`config.mk`:
```
export PLATFORM = ihp-sg13g2
export DESIGN_NAME = dct_butterfly_sched
export DESIGN_NICKNAME = d
export VERILOG_FILES = /design/src/rtl/dct_pkg.sv /design/src/rtl/dct_butterfly_sched_adder_block.sv /design/src/rtl/dct_butterfly_sched.sv
export SDC_FILE = /design/constraint.sdc
export NUM_CORES = 1
export LEC_CHECK = 0
export BUFFER_PORTS_ARGS = -buffer_cell sg13g2_buf_2
export CELL_PAD_IN_SITES_DETAIL_PLACEMENT = 0
export CELL_PAD_IN_SITES_GLOBAL_PLACEMENT = 1
export CORE_MARGIN = 22
export CORE_UTILIZATION = 35
export CTS_BUF_LIST = sg13g2_buf_16
export CTS_CLUSTER_SIZE = 8
export DETAILED_ROUTE_END_ITERATION = 6
export GPL_TIMING_DRIVEN = 0
export PLACE_DENSITY_LB_ADDON = 0.1
export SYNTH_ARGS = -nofsm -noshare
export SYNTH_HDL_FRONTEND = slang
export SYNTH_SLANG_ARGS = --single-unit
export TNS_END_PERCENT = 100
```
`constraint.sdc`:
```
create_clock -name clk -period 3.05 [get_ports clk]
set_input_delay 0.1525 -clock clk [delete_from_list [all_inputs] [get_ports clk]]
set_output_delay 0.1525 -clock clk [all_outputs]
set_load 0.03 [all_outputs]
```
`src/rtl/dct_pkg.sv`:
```
// Shared constants and types for the DCT first-stage butterfly scheduler.
package dct_pkg;

  localparam int unsigned DCT_DATA_W = 16;
  localparam int unsigned DCT_N_PTS  = 8;

  localparam logic OP_ADD = 1'b0;
  localparam logic OP_SUB = 1'b1;

  typedef enum logic {
    ST_LOAD = 1'b0,
    ST_CALC = 1'b1
  } state_t;

endpackage

```
`src/rtl/dct_butterfly_sched_adder_block.sv`:
```
// Shared add/subtract unit: modulo 2^DATA_W, no saturation, no overflow flag.
module Adder_Block
  import dct_pkg::*;
#(
  parameter int unsigned DATA_W = DCT_DATA_W
) (
  input  logic [DATA_W-1:0] a,
  input  logic [DATA_W-1:0] b,
  input  logic              op,
  output logic [DATA_W-1:0] result
);

  // Select sum or difference of the two operands
  always_comb begin
    if (op == OP_SUB) result = a - b;
    else              result = a + b;
  end

endmodule

```
`src/rtl/dct_butterfly_sched.sv`:
```
// First butterfly stage of the 8-point DCT: buffers 8 samples, then issues
// 4 sums and 4 differences through one shared adder into a ready/valid stream.
module dct_butterfly_sched
  import dct_pkg::*;
#(
  parameter int unsigned DATA_W = DCT_DATA_W,
  parameter int unsigned N_PTS  = DCT_N_PTS
) (
  input  logic              clk,
  input  logic              rst,
  input  logic              in_valid,
  output logic              in_ready,
  input  logic [DATA_W-1:0] in_data,
  output logic              out_valid,
  input  logic              out_ready,
  output logic [DATA_W-1:0] out_data,
  output logic [2:0]        out_idx,
  output logic              out_last
);

  localparam int unsigned CNT_W = $clog2(N_PTS);
  localparam logic [CNT_W-1:0] CNT_MAX = CNT_W'(N_PTS - 1);

  state_t state;
  state_t state_nx;

  logic [DATA_W-1:0] sample_buf [N_PTS];
  logic [CNT_W-1:0]  ld_cnt;
  logic [CNT_W-1:0]  op_cnt;

  logic              accept;
  logic              issue;
  logic              ld_done;
  logic              calc_done;

  logic [CNT_W-1:0]  a_sel;
  logic [CNT_W-1:0]  b_sel;
  logic              op_sel;
  logic [DATA_W-1:0] opnd_a;
  logic [DATA_W-1:0] opnd_b;
  logic [DATA_W-1:0] alu_result;

  assign accept    = in_valid && in_ready;
  assign issue     = (state == ST_CALC) && (!out_valid || out_ready);
  assign ld_done   = accept && (ld_cnt == CNT_MAX);
  assign calc_done = issue && (op_cnt == CNT_MAX);

  // State register
  always_ff @(posedge clk) begin
    if (rst) state <= ST_LOAD;
    else     state <= state_nx;
  end

  // Next-state: leave LOAD on the 8th accept, leave CALC on the last issue
  always_comb begin
    state_nx = state;
    unique case (state)
      ST_LOAD: if (ld_done)   state_nx = ST_CALC;
      ST_CALC: if (calc_done) state_nx = ST_LOAD;
      default: state_nx = ST_LOAD;
    endcase
  end

  // FSM outputs: only LOAD accepts samples, and never while in reset
  always_comb begin
    in_ready = 1'b0;
    if (!rst && (state == ST_LOAD)) in_ready = 1'b1;
  end

  // Operand select. Both halves pair buf[k] with buf[7-k] (k = op_cnt mod 4):
  // op_cnt-4 and 11-op_cnt reduce to the same low-bit index and its mirror.
  always_comb begin
    a_sel  = {1'b0, op_cnt[CNT_W-2:0]};
    b_sel  = CNT_MAX - a_sel;
    op_sel = op_cnt[CNT_W-1] ? OP_SUB : OP_ADD;
    opnd_a = sample_buf[a_sel];
    opnd_b = sample_buf[b_sel];
  end

  Adder_Block #(
    .DATA_W (DATA_W)
  ) adder_block (
    .a      (opnd_a),
    .b      (opnd_b),
    .op     (op_sel),
    .result (alu_result)
  );

  // Sample buffer; contents are don't-care until rewritten by a new block
  always_ff @(posedge clk) begin
    if (accept) sample_buf[ld_cnt] <= in_data;
  end

  // Load and operation counters
  always_ff @(posedge clk) begin
    if (rst) begin
      ld_cnt <= '0;
      op_cnt <= '0;
    end else begin
      if (ld_done)     ld_cnt <= '0;
      else if (accept) ld_cnt <= ld_cnt + 1'b1;
      if (calc_done)   op_cnt <= '0;
      else if (issue)  op_cnt <= op_cnt + 1'b1;
    end
  end

  // Output register: an issue overwrites in place, otherwise a handshake empties it
  always_ff @(posedge clk) begin
    if (rst) begin
      out_valid <= 1'b0;
      out_data  <= '0;
      out_idx   <= '0;
      out_last  <= 1'b0;
    end else if (issue) begin
      out_valid <= 1'b1;
      out_data  <= alu_result;
      out_idx   <= 3'(op_cnt);
      out_last  <= (op_cnt == CNT_MAX);
    end else if (out_valid && out_ready) begin
      out_valid <= 1'b0;
    end
  end

endmodule

```
Word-level counts from Yosys, hierarchy flattened
Memories as Yosys holds them, arrays and structs flattened. A register that Yosys moved wholly into a read port is not among the register bits.
Index checks and enable logic that the tools add are counted.
Cells by class
  add/sub/neg operators: 5
  reductions and logical operators: 12
  equal/unequal tests: 2
  bitwise operators: 1
  mux-type cells: 12
Operator list (number)
  16-bit adder: 1
  16-bit two-way mux: 1
  16-bit subtractor: 1
  1-bit two-way mux: 8
  3-bit by 1-bit adder with 3-bit output, second input constant: 2
  3-bit == test, second input constant: 2
  1-bit logical AND: 6
  3-bit two-way mux: 2
  2-bit OR reduction: 2
  3-bit by 2-bit subtractor with 3-bit output, first input constant: 1
  1-bit logical NOT: 2
  1-bit case mux with 2 select lines: 1
  2-bit nonzero test: 1
  1-bit logical OR: 1
  1-bit NOT: 1
Word-level totals
  register bits after elaboration: 28
  logic and storage cells: 40
  memories kept: 1
  bits of input ports: 20
  RAM bits: 128
Memory list
  sample_buf: words 8, width 16, rd ports 2, clocked after Yosys merged registers in 1, write ports 1, line dct_butterfly_sched.sv:27  | logic [DATA_W-1:0] sample_buf [N_PTS];

Depth between registers and ports, before layout
Gate-level depths: netlist (run 1).
  depth after elaboration: 7
  mapped depth: 18

Cells and area by module
Synthesis (run 1) repeated with hierarchy kept, for this count alone.
Unflattened totals
  cell total of the unflattened synthesis: 691
  area, all modules: 15367.7 um2
Modules (own cells, without submodules)
  dct_butterfly_sched: times used 1, sequential area each 7740.2 um2, area an instance 13070.9 um2, cells an instance 477
  Adder_Block: times used 1, sequential area each 0.0 um2, area an instance 2296.8 um2, cells an instance 214

Worst setup path after synthesis (run 1)
Ideal clock, no wire load.
  kind: register to register
  from: reg op_cnt[0]
  to: reg out_data[14]
  arrival: 2.215 ns
  required time: 2.924 ns
  period minus slack after synthesis: 2.341 ns
  stages on the path, launching flop included: 17
  setup slack: 0.709 ns
  path through: dfrbpq_1 -> buf_16 -> buf_16 -> mux4_1 -> nor4_2 -> nor4_2 -> or4_1 -> nor4_2 -> a221oi_1 -> buf_4 -> a221oi_1 -> nand4_1 -> nand3_1 -> buf_8 -> nor4_1 -> nor4_2 -> a21oi_2
Between the ends
  longest elaborated chain between the ends: 4
  elaborated cells between the ends (all ways): 5
Ends and longest elaborated chain
  from (decl): line dct_butterfly_sched.sv:29  | logic [CNT_W-1:0] op_cnt;
  from (signal assigned): line dct_butterfly_sched.sv:103  | else if (issue) op_cnt <= op_cnt + 1'b1;
  3-bit by 2-bit subtractor with 3-bit output *: line dct_butterfly_sched.sv:74  | b_sel = CNT_MAX - a_sel;
  memory read 8 x 16 bit *
  16-bit adder / 16-bit subtractor (equally long branches): line dct_butterfly_sched_adder_block.sv:16, dct_butterfly_sched_adder_block.sv:15
  16-bit two-way mux *: line dct_butterfly_sched_adder_block.sv:15  | if (op == OP_SUB) result = a - b;
  to (signal assigned): line dct_butterfly_sched.sv:116  | out_data <= alu_result;
  to (decl): line dct_butterfly_sched.sv:16  | output logic [DATA_W-1:0] out_data,
Every way passes the cells marked *; elsewhere a longest branch is shown, timed or not.
A chain may end at the register's enable or synchronous reset.

Worst setup path after layout (run 1)
  from: reg op_cnt[0]
  to: reg out_data[15]
The elaborated chain is that of the path after synthesis.

==> results of run 1 <==
[sequential cells by signal, indices dropped and copies added (netlist names), named ones only]
register,flops
sample_buf,128
op_cnt,3
out_valid,1
out_last,1
ld_cnt,3
out_data,16
out_idx,3
state,1
[through the flow]
stage | total power [mW] | cells | setup WS (ns)
floorplan | 3.53 | 853 | 0.709
detailed placement | 3.65 | 904 | -0.131
global placement | 3.62 | 877 | 0.316
finish | 6.78 | 961 | 0.243
global route | 6.99 | 961 | 0.0123
CTS | 6.82 | 956 | 0.0148
[Yosys cell counts, types with 6 or more instances]
cell type / count
sg13g2_a221oi_1: 10
sg13g2_o21ai_1: 11
sg13g2_nor4_1: 9
sg13g2_inv_1: 16
sg13g2_nor2_1: 29
sg13g2_buf_1: 62
sg13g2_nor2b_1: 6
sg13g2_mux4_1: 32
sg13g2_nand3_1: 9
sg13g2_nor3_1: 10
sg13g2_and4_1: 6
sg13g2_or3_1: 8
sg13g2_dfrbpq_1: 158
sg13g2_a21oi_1: 41
sg13g2_nand2b_1: 9
sg13g2_buf_2: 7
sg13g2_xor2_1: 7
sg13g2_nor4_2: 6
sg13g2_mux2_1: 131
sg13g2_nand2_1: 47
sg13g2_and2_1: 12
sg13g2_xnor2_1: 36
[report_power, final]
group          switching [mW]  internal, mW  total [mW]
registers              0.0779          3.11        3.19
clock network           0.828          2.33        3.15
logic                   0.208         0.228       0.436
[final cells by class]
cell class	count	area [sq um]	share of cell area (%)
Sequential cell	158	7740	40.8
Multi-Input combinational cell	444	6540	34.5
Clock buffer	49	2220	11.7
Tie cell	158	1150	6.05
Buffer	76	702	3.70
Timing Repair Buffer	58	508	2.68
Inverter	16	87.1	0.460
Clock inverter	2	10.9	0.0574
[metal layers]
metal	global-route usage, %	vias up
Metal5	0	-
Metal4	0	0
Metal3	10.8	81
Metal2	15.7	2619
Metal1	-	2994
[worst reg2reg max path, delay by kind of cell (launching register included)]
kind,cells,stage delay [ns]
AO/OA/AOI/OAI,5,0.54
buffers and inverters,7,0.80
flip-flops,1,0.21
multiplexers,2,0.51
AND/OR/NAND/NOR,5,0.60
[final timing paths]
kind / start / end / slack [ns] / cells past startpoint
setup / recovery: op_cnt[0] / out_data[15] / 0.24 / 19
hold / removal: out_ready / out_valid / 0.11 / 3
setup reg to reg: op_cnt[0] / out_data[15] / 0.24 / 19
hold reg to reg: out_data[10] / out_data[10] / 0.29 / 2
[cell families after synthesis]
kind of cell | count (synthesis) | share of synthesized area, %
simple gates | 171 | 10.8
mux | 163 | 23.9
flops | 158 | 51.4
buf+inv | 93 | 5.29
compound gates | 67 | 4.51
xor+xnor | 43 | 4.14
other cells | 1 | 0.0482
[what timing repair did]
item,4_1_cts,5_1_grt
endpoints found under the setup margin,3,6
gates resized for setup,2,9
pin swaps,0,5
hold buffers,1,0
endpoints found under the hold margin,1,0
setup buffers,0,6
cloned,0,0
==> load_flow_metrics.sql, run 1 <==
INSERT INTO impl_metrics (metric_group, metric, value, unit) VALUES
('status', 'status', 'finished, violations left', ''),
('status', 'violations', 'fanout limit', ''),
('route', 'dr_wl_metal4', '413', 'microns'),
('route', 'metal2_length', '15.8', 'mm'),
('clocking', 'tritoncts', 'done', ''),
('sta', 'maxSlewHeadroom', '86.9', '%'),
('job', 'max-cap-violations', '0', ''),
('sta', 'number_of_max_fanout_violations_in_the_final_report', '1', ''),
('clocking', 'clkSinkCount', '158', ''),
('route', 'ant_nets', '0', ''),
('placed_design', 'placedInstanceArea', '16600', 'sq um'),
('global_routing', 'grt_pass1_wl', '45.7', 'mm'),
('route', 'detail_route.vias_per_cell', '5.93', ''),
('worst_setup_path', 'worst_ep_required_time', '3.21', 'ns'),
('pwr', 'power.density_cell_area', '358', 'nW/um^2'),
('floorplanning', 'fp.dieW', '251', 'microns'),
('worst_setup_path', 'critPathTopFamily', 'buffers and inverters', ''),
('sta', 'setup_repair_after_global_routing_missed_its_margin', 'false', ''),
('yosys', 'synth.cell_area', '15100', 'sq um'),
('route', 'vias', '5694', ''),
('worst_setup_path', 'critical_path_class', 'flop to flop', ''),
('global_routing', 'grt_antenna_before_repair', '0', ''),
('worst_setup_path', 'worstPathBufferInverterCount', '7', ''),
('pwr', 'static-leakage-power', '1600', 'nW'),
('worst_setup_path', 'cp_data_arrival_time', '2.97', 'ns'),
('yosys', 'post_synthesis_sequential_element_count', '158', ''),
('sta', 'fin_tns_setup', '0', 'ns'),
('sta', 'report.final.slew_viol_count', '0', ''),
('sta', 'timing.final.crit_period', '2.81', 'ns'),
('floorplanning', 'tap_cells', '0', ''),
('route', 'routed_wirelength', '29.9', 'mm'),
('sta', 'timing.final.hold_violations', '0', ''),
('worst_setup_path', 'crit_path_start_kind', 'flop', ''),
('final_layout', 'final_util', '44.8', '%'),
('floorplanning', 'rows', '54', ''),
('clocking', 'worst_skew_pair.late_latency', '0.29', 'ns'),
('hold_path', 'worst_hold_path_type', 'primary input to flop', ''),
('floorplanning', 'starting_density_of_the_core', '35.6', '%'),
('final_layout', 'final_cell_area', '19000', 'sq um'),
('worst_setup_path', 'cpPeakStageDelay', '0.34', 'ns'),
('worst_setup_path', 'critical_path_peak_fanout', '8', ''),
('route', 'wl_metal3', '13.7', 'mm'),
('floorplanning', 'core_box_area', '42300', 'sq um'),
('final_layout', 'layout_common_cells', '158 x sg13g2_dfrbpq_1, 158 x sg13g2_tiehi, 131 x sg13g2_mux2_1, 84 x sg13g2_buf_1, 51 x sg13g2_buf_16', ''),
('yosys', 'syn_inst', '696', ''),
('yosys', 'synthFlopType', 'sg13g2_dfrbpq_1', ''),
('route', 'top_signal_layer_used', 'Metal4', ''),
('clocking', 'htree_levels', '5', ''),
('global_routing', 'maximum_number_of_pins_on_one_net_before_global_route_repair', '17', ''),
('route', 'drcViolationCount', '0', ''),
('clocking', 'clk_transition_reported_paths', '0.02', 'ns'),
('sta', 'worst_clock_skew', '0.00754', 'ns'),
('clocking', 'ctsLongestPathBuffers', '3', ''),
('sta', 'timing.final.setup_violations', '0', ''),
('sta', 'worst-slew-pin-transition', '0.328', 'ns'),
('yosys', 'seq_area_frac_synth', '51.4', '%'),
('yosys', 'synth_cell_types', '35', ''),
('final_layout', 'finalNetCount', '981', ''),
('pwr', 'vdd.ir_drop.worst', '3.76', 'mV'),
('sta', 'achievable-frequency', '356', 'MHz'),
('yosys', 'netlist_top_cells_area', 'sg13g2_dfrbpq_1 51%, sg13g2_mux2_1 16%, sg13g2_mux4_1 8.1%, sg13g2_xnor2_1 3.5%, sg13g2_buf_1 3.0%', ''),
('final_layout', 'area_growth', '25.8', '%'),
('placed_design', 'hpwlAfterDp', '23.1', 'mm'),
('global_routing', 'global_route.overflow_total', '0', ''),
('route', 'detail_route.first_pass.iterations', '4', ''),
('sta', 'period_share', '92.0', '%'),
('yosys', 'syn_avg_cell_area', '21.7', 'sq um'),
('final_layout', 'post_route_cells_drive_above_1_share', '11.3', '%'),
('route', 'drt-wirelength-per-cell', '31.1', 'microns'),
('placed_design', 'buffer_ports.inserted', '24', ''),
('worst_setup_path', 'critical-path-slowest-cell', 'sg13g2_mux4_1', '');
Note: power is estimated with default switching activity, not from simulation.
==> run 2: changes to the inputs <==
==> constraint.sdc (replaced) <==
create_clock -name clk -period 3.05 [get_ports clk]
set_input_delay 0.915 -clock clk [delete_from_list [all_inputs] [get_ports clk]]
set_output_delay 0.915 -clock clk [all_outputs]
set_load 0.03 [all_outputs]
==> run 2 against run 1 <==
  * The flow still finishes with violations (fanout limit)
  * Global-route usage is the same
  * Clock power is essentially flat
  * Cell area hardly changed
==> load_flow_metrics.sql, run 2 (synthesized netlist as in run 1, its figures left out) <==
INSERT INTO impl_metrics (metric_group, metric, value, unit) VALUES
('sta', 'period_share', '92.1', '%'),
('sta', 'report.final.slew_viol_count', '0', ''),
('pwr', 'power.density_cell_area', '358', 'nW/um^2'),
('floorplanning', 'die_footprint', '63200', 'sq um'),
('sta', 'number_of_max_fanout_violations_in_the_final_report', '1', ''),
('clocking', 'clkSinkCount', '158', ''),
('global_routing', 'global_route.overflow_total', '0', ''),
('worst_setup_path', 'cpPeakStageDelay', '0.34', 'ns'),
('placed_design', 'placedInstanceArea', '16600', 'sq um'),
('worst_setup_path', 'cp_cell_sequence', 'buf_16 > buf_16 > buf_4 > mux4_1 > or4_1 > buf_4 > nor3_1 > or3_1 > a221oi_1 > a221oi_1 > buf_4 > a221oi_1 > buf_2 > nand4_1 > nand3_1 > buf_8 > a21oi_2 > mux2_1 > o21ai_1', ''),
('hold_path', 'worst_hold_path_type', 'flop to flop', ''),
('route', 'detailedRoute.firstIterationViolations', '207', ''),
('sta', 'timing.final.setup_violations', '0', ''),
('route', 'drcViolationCount', '0', ''),
('floorplanning', 'top_level_ports', '42', ''),
('final_layout', 'post_route_cells_drive_above_1_share', '11.4', '%'),
('floorplanning', 'tap_cells', '0', ''),
('floorplanning', 'fp.dieW', '251', 'microns'),
('route', 'drt-wirelength-per-cell', '31.2', 'microns'),
('clocking', 'tritoncts', 'done', ''),
('clocking', 'ctsLongestPathBuffers', '3', ''),
('sta', 'maxSlewHeadroom', '87.0', '%'),
('final_layout', 'finalNetCount', '980', ''),
('worst_setup_path', 'critical-path-slowest-cell', 'sg13g2_mux4_1', ''),
('clocking', 'clk_transition_reported_paths', '0.02', 'ns'),
('route', 'detail_route.vias_per_cell', '5.93', ''),
('sta', 'setup_repair_after_global_routing_missed_its_margin', 'false', ''),
('placed_design', 'hpwlAfterDp', '23.1', 'mm'),
('global_routing', 'first_global_vias', '6186', ''),
('job', 'max-cap-violations', '0', ''),
('clocking', 'tritoncts.num_buffers', '49', ''),
('global_routing', 'grt.metal3_usage', '10.8', '%'),
('global_routing', 'gr-usage-all-layers', '6.50', '%'),
('status', 'status', 'finished, violations left', ''),
('sta', 'worst_clock_skew', '0.00861', 'ns'),
('route', 'ant_nets', '0', ''),
('worst_setup_path', 'cp-end-kind', 'flop', ''),
('clocking', 'clock-root-buffer', 'sg13g2_buf_16', ''),
('route', 'vias', '5697', ''),
('pwr', 'static-leakage-power', '1600', 'nW'),
('clocking', 'htree_levels', '5', ''),
('worst_setup_path', 'cp_data_arrival_time', '2.97', 'ns'),
('clocking', 'worst_skew_pair.late_latency', '0.29', 'ns'),
('floorplanning', 'starting_density_of_the_core', '35.6', '%'),
('final_layout', 'filler_cell_count_in_the_final_layout', '2446', ''),
('worst_setup_path', 'critPathTopFamily', 'buffers and inverters', ''),
('sta', 'timing.final.crit_period', '2.81', 'ns'),
('final_layout', 'antenna-diode-count', '0', ''),
('worst_setup_path', 'crit_path_start_kind', 'flop', ''),
('global_routing', 'use_metal4', '0', '%'),
('final_layout', 'top_regs', 'sample_buf: 128 flops, out_data: 16 flops', ''),
('placed_design', 'buffer_ports.inserted', '24', ''),
('global_routing', 'grt_busiest_layer', 'Metal2', ''),
('global_routing', 'global_route.usage.metal2', '15.7', '%'),
('final_layout', 'final_cell_area', '18900', 'sq um'),
('worst_setup_path', 'worst_ep_required_time', '3.21', 'ns'),
('final_layout', 'layout_common_cells', '158 x sg13g2_dfrbpq_1, 158 x sg13g2_tiehi, 131 x sg13g2_mux2_1, 84 x sg13g2_buf_1, 51 x sg13g2_buf_16', ''),
('global_routing', 'grt_antenna_before_repair', '0', ''),
('route', 'routed_wirelength', '29.9', 'mm'),
('sta', 'worst-slew-pin-transition', '0.327', 'ns'),
('floorplanning', 'rows', '54', ''),
('global_routing', 'grt_pass1_wl', '45.6', 'mm'),
('floorplanning', 'die_height', '251', 'microns'),
('worst_setup_path', 'critical_path_peak_fanout', '8', ''),
('route', 'detail_route.first_pass.iterations', '4', ''),
('floorplanning', 'core_box_area', '42300', 'sq um'),
('global_routing', 'maximum_number_of_pins_on_one_net_before_global_route_repair', '17', ''),
('final_layout', 'area_growth', '25.7', '%'),
('status', 'violations', 'fanout limit', ''),
('placed_design', 'global_placer_s_final_weighted_congestion', '0.475', ''),
('pwr', 'vdd.ir_drop.worst', '3.76', 'mV'),
('pwr', 'totalPowerFinal', '6.78', 'mW'),
('worst_setup_path', 'critical_path_class', 'flop to flop', ''),
('final_layout', 'max_ffs_per_register', '128', ''),
('final_layout', 'largest_register', 'sample_buf', ''),
('worst_setup_path', 'worstPathBufferInverterCount', '7', ''),
('sta', 'timing.final.hold_violations', '0', ''),
('sta', 'achievable-frequency', '356', 'MHz');
-- run 2: cell types whose count changed in the layout (fill, tap and decap cells not counted), sizes merged --
cell	delta
dlygate4sd3	-1
-- run 2: per-layer routing --
layer / up-vias / wire length (microns)
Metal5: - / 0
Metal4: 0 / 395
Metal3: 78 / 13800
Metal2: 2627 / 15800
Metal1: 2992 / -
-- run 2: cell type report --
cell class	count	area [sq um]	share of cell area, %
flip-flops and latches	158	7740	40.9
multi-input cells	444	6540	34.5
clock buffers	49	2220	11.7
tie cells	158	1150	6.06
plain buffers	76	702	3.71
repair buffers	57	492	2.60
inverters	16	87.1	0.460
clock inverters	2	10.9	0.0575
-- run 2: what timing repair did --
item | in CTS | in global routing
endpoints found under the hold margin | 0 | 0
gates resized for setup | 2 | 9
setup buffers | 0 | 6
hold buffers | 0 | 0
pin swaps | 0 | 5
endpoints found under the setup margin | 3 | 6
-- run 2: report_power, final --
group          total (mW)  switching [mW]  internal, mW
sequential           3.19          0.0778          3.11
combinational       0.436           0.209         0.227
clock                3.15           0.828          2.33
-- run 2: worst min-delay path: stages (launching register included) --
cell and delay (ns):
sg13g2_dfrbpq_1 0.17, sg13g2_nand2_1 0.03, sg13g2_a21oi_1 0.05
-- run 2: final timing paths --
kind | from | to | slack [ns] | cells past startpoint
worst max-delay path | op_cnt[0] | out_data[15] | 0.24 | 19
worst min-delay path | out_data[10] | out_data[10] | 0.29 | 2
worst max register to register | op_cnt[0] | out_data[15] | 0.24 | 19
worst min register to register | out_data[10] | out_data[10] | 0.29 | 2
-- run 2: through the flow --
stage	util (%)	hold WS [ns]	setup WS, ns	instances	TNS, ns
after floorplan	-	0.299	0.709	853	0
after global placement	38.8	0.285	0.238	877	0
after detailed placement	39.3	0.289	-0.131	904	-0.347
after CTS	44.6	0.295	0.0148	955	0
after global routing	44.7	0.311	0.0123	960	0
final	44.7	0.291	0.242	960	0
==> run 3: changes to the inputs <==
--- a/config.mk
+++ b/config.mk
@@ -17,5 +17,6 @@
 export PLACE_DENSITY_LB_ADDON = 0.1
 export SYNTH_ARGS = -nofsm -noshare
 export SYNTH_HDL_FRONTEND = slang
+export SYNTH_HIERARCHICAL = 1
 export SYNTH_SLANG_ARGS = --single-unit
 export TNS_END_PERCENT = 100
==> run 3 against run 2 <==
  * Die area up 1.6%
  * Utilization grew 1.7 points
  * Critical endpoint is now out_data[14]
  * Synthesized cell count is 0.72% lower
  * Largest power group unchanged
  * The flow still finishes with violations (fanout limit)
==> load_flow_metrics.sql, run 3 <==
INSERT INTO impl_metrics (metric_group, metric, value, unit) VALUES
('clocking', 'htree_levels', '5', ''),
('placed_design', 'buffer_ports.inserted', '24', ''),
('global_routing', 'grt_pass1_wl', '47.5', 'mm'),
('sta', 'achievable-frequency', '335', 'MHz'),
('global_routing', 'first_global_vias', '6523', ''),
('sta', 'number_of_max_fanout_violations_in_the_final_report', '1', ''),
('global_routing', 'global_route.overflow_total', '0', ''),
('route', 'detail_route.vias_per_cell', '5.74', ''),
('worst_setup_path', 'cp_data_arrival_time', '3.15', 'ns'),
('floorplanning', 'die_footprint', '64300', 'sq um'),
('yosys', 'post_synth_and_or_nand_nor_area_fraction', '10.2', '%'),
('clocking', 'clock-root-buffer', 'sg13g2_buf_16', ''),
('yosys', 'synthMuxAreaShare', '23.4', '%'),
('floorplanning', 'top_level_ports', '42', ''),
('floorplanning', 'die_height', '254', 'microns'),
('worst_setup_path', 'critical_path_class', 'flop to flop', ''),
('worst_setup_path', 'worstReg2RegStart', 'op_cnt[1]', ''),
('yosys', 'netlist_top_cells_area', 'sg13g2_dfrbpq_1 50%, sg13g2_mux2_1 15%, sg13g2_mux4_1 7.9%, sg13g2_xnor2_1 3.3%, sg13g2_a21oi_1 2.2%', ''),
('floorplanning', 'fp.dieW', '254', 'microns'),
('worst_setup_path', 'ff2ff_path_depth', '21', ''),
('sta', 'report.final.slew_viol_count', '0', ''),
('hold_path', 'hold_end', 'out_data[3]', ''),
('worst_setup_path', 'cp_cell_sequence', 'buf_8 > buf_16 > buf_1 > mux4_1 > buf_1 > or4_1 > buf_8 > nor4_2 > buf_1 > mux2_1 > a221oi_1 > buf_2 > nor2_2 > nor2_2 > nand4_1 > a221oi_1 > or4_2 > a221oi_1 > nor4_2 > nand3_1 > a21oi_1', ''),
('sta', 'maxSlewHeadroom', '84.4', '%'),
('sta', 'worst_clock_skew', '0.0211', 'ns'),
('sta', 'period_share', '97.8', '%'),
('final_layout', 'largest_register', 'sample_buf', ''),
('route', 'ant_nets', '0', ''),
('yosys', 'synth-xor-area-share', '4.25', '%'),
('yosys', 'post_synthesis_sequential_element_count', '158', ''),
('yosys', 'cell_accounting_for_the_most_synthesized_area', 'sg13g2_dfrbpq_1', ''),
('global_routing', 'grt_antenna_before_repair', '0', ''),
('yosys', 'synthFlopType', 'sg13g2_dfrbpq_1', ''),
('status', 'violations', 'fanout limit', ''),
('clocking', 'tritoncts', 'done', ''),
('pwr', 'vdd.ir_drop.worst', '4.32', 'mV'),
('route', 'drt-wirelength-per-cell', '30.1', 'microns'),
('final_layout', 'antenna-diode-count', '0', ''),
('final_layout', 'max_ffs_per_register', '128', ''),
('route', 'detailedRoute.firstIterationViolations', '223', ''),
('final_layout', 'layout_common_cells', '158 x sg13g2_tiehi, 155 x sg13g2_dfrbpq_1, 137 x sg13g2_buf_1, 131 x sg13g2_mux2_1, 56 x sg13g2_buf_16', ''),
('floorplanning', 'rows', '55', ''),
('yosys', 'largest_family_of_logic_cells_by_synthesized_area', 'multiplexers', ''),
('final_layout', 'top_regs', 'sample_buf: 128 flops, out_data: 16 flops', ''),
('yosys', 'synth.cell_area', '15400', 'sq um'),
('final_layout', 'final_common_cell', 'sg13g2_tiehi', ''),
('global_routing', 'gr-usage-all-layers', '6.55', '%'),
('placed_design', 'global_placer_s_final_weighted_congestion', '0.495', ''),
('worst_setup_path', 'critical_path.reg2reg.endpoint', 'out_data[14]', ''),
('placed_design', 'dp_cells', '905', ''),
('final_layout', 'post_route_cells_drive_above_1_share', '14.3', '%'),
('worst_setup_path', 'critical-path-slowest-cell', 'sg13g2_nor4_2', ''),
('worst_setup_path', 'crit_path_start_kind', 'flop', ''),
('status', 'status', 'finished, violations left', ''),
('clocking', 'clk_transition_reported_paths', '0.02', 'ns'),
('yosys', 'ys.warnings.count', '4', ''),
('final_layout', 'filler_cell_count_in_the_final_layout', '2456', ''),
('yosys', 'synth_cell_types', '37', ''),
('yosys', 'synth_compound_gate_area_share', '5.65', '%'),
('yosys', 'syn_inst', '691', ''),
('placed_design', 'hpwlAfterDp', '23.3', 'mm'),
('worst_setup_path', 'regToRegSetupSlack', '0.07', 'ns'),
('final_layout', 'final_util', '46.4', '%'),
('hold_path', 'worst_hold_path_type', 'flop to flop', ''),
('yosys', 'syn_avg_cell_area', '22.2', 'sq um'),
('clocking', 'clkSinkCount', '158', ''),
('global_routing', 'maximum_number_of_pins_on_one_net_before_global_route_repair', '17', ''),
('floorplanning', 'starting_density_of_the_core', '35.3', '%'),
('sta', 'timing.final.setup_violations', '0', ''),
('clocking', 'tritoncts.num_buffers', '49', ''),
('worst_setup_path', 'cpPeakStageDelay', '0.22', 'ns'),
('clocking', 'ctsLongestPathBuffers', '3', ''),
('yosys', 'synthMostInstantiatedCell', 'sg13g2_dfrbpq_1', ''),
('route', 'drcViolationCount', '0', ''),
('route', 'vias', '6019', ''),
('clocking', 'worst_skew_pair.late_latency', '0.30', 'ns'),
('sta', 'setup_repair_after_global_routing_missed_its_margin', 'true', ''),
('yosys', 'synthDominantCellAreaShare', '50.4', '%'),
('route', 'detail_route.first_pass.iterations', '4', ''),
('hold_path', 'holdCritStartpoint', 'out_data[3]', ''),
('final_layout', 'finalNetCount', '1068', ''),
('job', 'max-cap-violations', '0', ''),
('floorplanning', 'core_box_area', '43500', 'sq um'),
('route', 'routed_wirelength', '31.6', 'mm'),
('floorplanning', 'tap_cells', '0', ''),
('pwr', 'static-leakage-power', '1620', 'nW'),
('worst_setup_path', 'cp-end-kind', 'flop', ''),
('sta', 'timing.final.crit_period', '2.98', 'ns'),
('pwr', 'power.density_cell_area', '348', 'nW/um^2'),
('sta', 'worst-slew-pin-transition', '0.390', 'ns'),
('pwr', 'totalPowerFinal', '7.02', 'mW'),
('final_layout', 'final-instance-count-excl-fill', '1048', ''),
('worst_setup_path', 'worst_ep_required_time', '3.22', 'ns'),
('final_layout', 'area_growth', '31.4', '%'),
('yosys', 'seq_area_frac_synth', '50.4', '%'),
('worst_setup_path', 'critical_path_peak_fanout', '6', ''),
('sta', 'timing.final.hold_violations', '0', ''),
('yosys', 'netlist_top_cells_count', '158 x sg13g2_dfrbpq_1, 131 x sg13g2_mux2_1, 37 x sg13g2_a21oi_1', ''),
('hold_path', 'holdPathStages', '2', '');
==> run 3: cell count changes after synthesis, sizes merged, moves of 3 or more <==
cell    before  now
nand2b       9    6
buf         77   63
or3          8    2
nor2        30   34
xor2         7   10
nand2       47   16
nand3        9   24
a21oi       43   37
a22oi        2    6
nand4        5    8
nand3b       0    6
and4         6    3
o21ai       11   36
==> run 3: what timing repair did <==
action	4_1_cts	5_1_grt
endpoints found under the setup margin	8	11
hold endpoints to repair	0	0
pin swaps	18	24
hold buffers	0	0
setup buffers	60	41
resized for setup	24	31
==> run 3: stage by stage <==
stage / TNS (ns) / hold slack [ns] / worst slack, ns / instance area, sq um
after floorplan: 0 / 0.298 / 0.332 / 16500
after global placement: -1.30 / 0.299 / -0.403 / 16700
after detailed placement: -5.76 / 0.301 / -1.08 / 17000
after CTS: 0 / 0.309 / 0.00657 / 19800
after global routing: -0.170 / 0.319 / -0.0854 / 20200
final: 0 / 0.305 / 0.0676 / 20200
==> run 3: cells by family after synthesis <==
group / after synthesis
other: 1
XOR/XNOR: 45
AO/OA/AOI/OAI: 89
AND/OR/NAND/NOR: 157
buffers and inverters: 78
flip-flops: 158
multiplexers: 163
==> run 3: worst max-delay path by stage <==
stage | start | endpoint | slack (ns)
floorplan | op_cnt[0] | out_data[14] | 0.33
global placement | flop | out_data[14] | -0.40
detailed placement | op_cnt[0] | out_data[14] | -1.08
CTS | op_cnt[1] | out_data[14] | 0.007
global route | op_cnt[1] | out_data[14] | -0.09
finish | op_cnt[1] | out_data[14] | 0.07
==> run 3: critical path, delay by kind of cell (launching register included) <==
family	cells	cell delay, ns
simple gates	8	1.17
buf+inv	7	0.66
compound gates	4	0.50
mux	2	0.35
flops	1	0.19
==> run 3: final cells by class <==
cell class	count	area, sq um	share of cell area (%)
Clock inverter	2	10.9	0.0539
Multi-Input combinational cell	454	6750	33.4
Clock buffer	49	2220	11.0
Sequential cell	158	7750	38.4
Inverter	15	81.6	0.404
Tie cell	158	1150	5.68
Buffer	60	882	4.37
Timing Repair Buffer	152	1350	6.68
==> run 3: per-layer routing <==
| metal | routed length (microns) | up-vias | GRT usage, % |
|---|---|---|---|
| Metal1 | - | 3220 | - |
| Metal2 | 16200 | 2715 | 15.3 |
| Metal3 | 14800 | 84 | 11.2 |
| Metal4 | 532 | 0 | 0.0135 |
| Metal5 | 0 | - | 0 |
==> run 3: power breakdown <==
part	switching [mW]	internal, mW	total [mW]
sequential	0.0920	3.18	3.28
combinational	0.270	0.301	0.571
clock	0.846	2.33	3.17
total	1.21	5.81	7.02
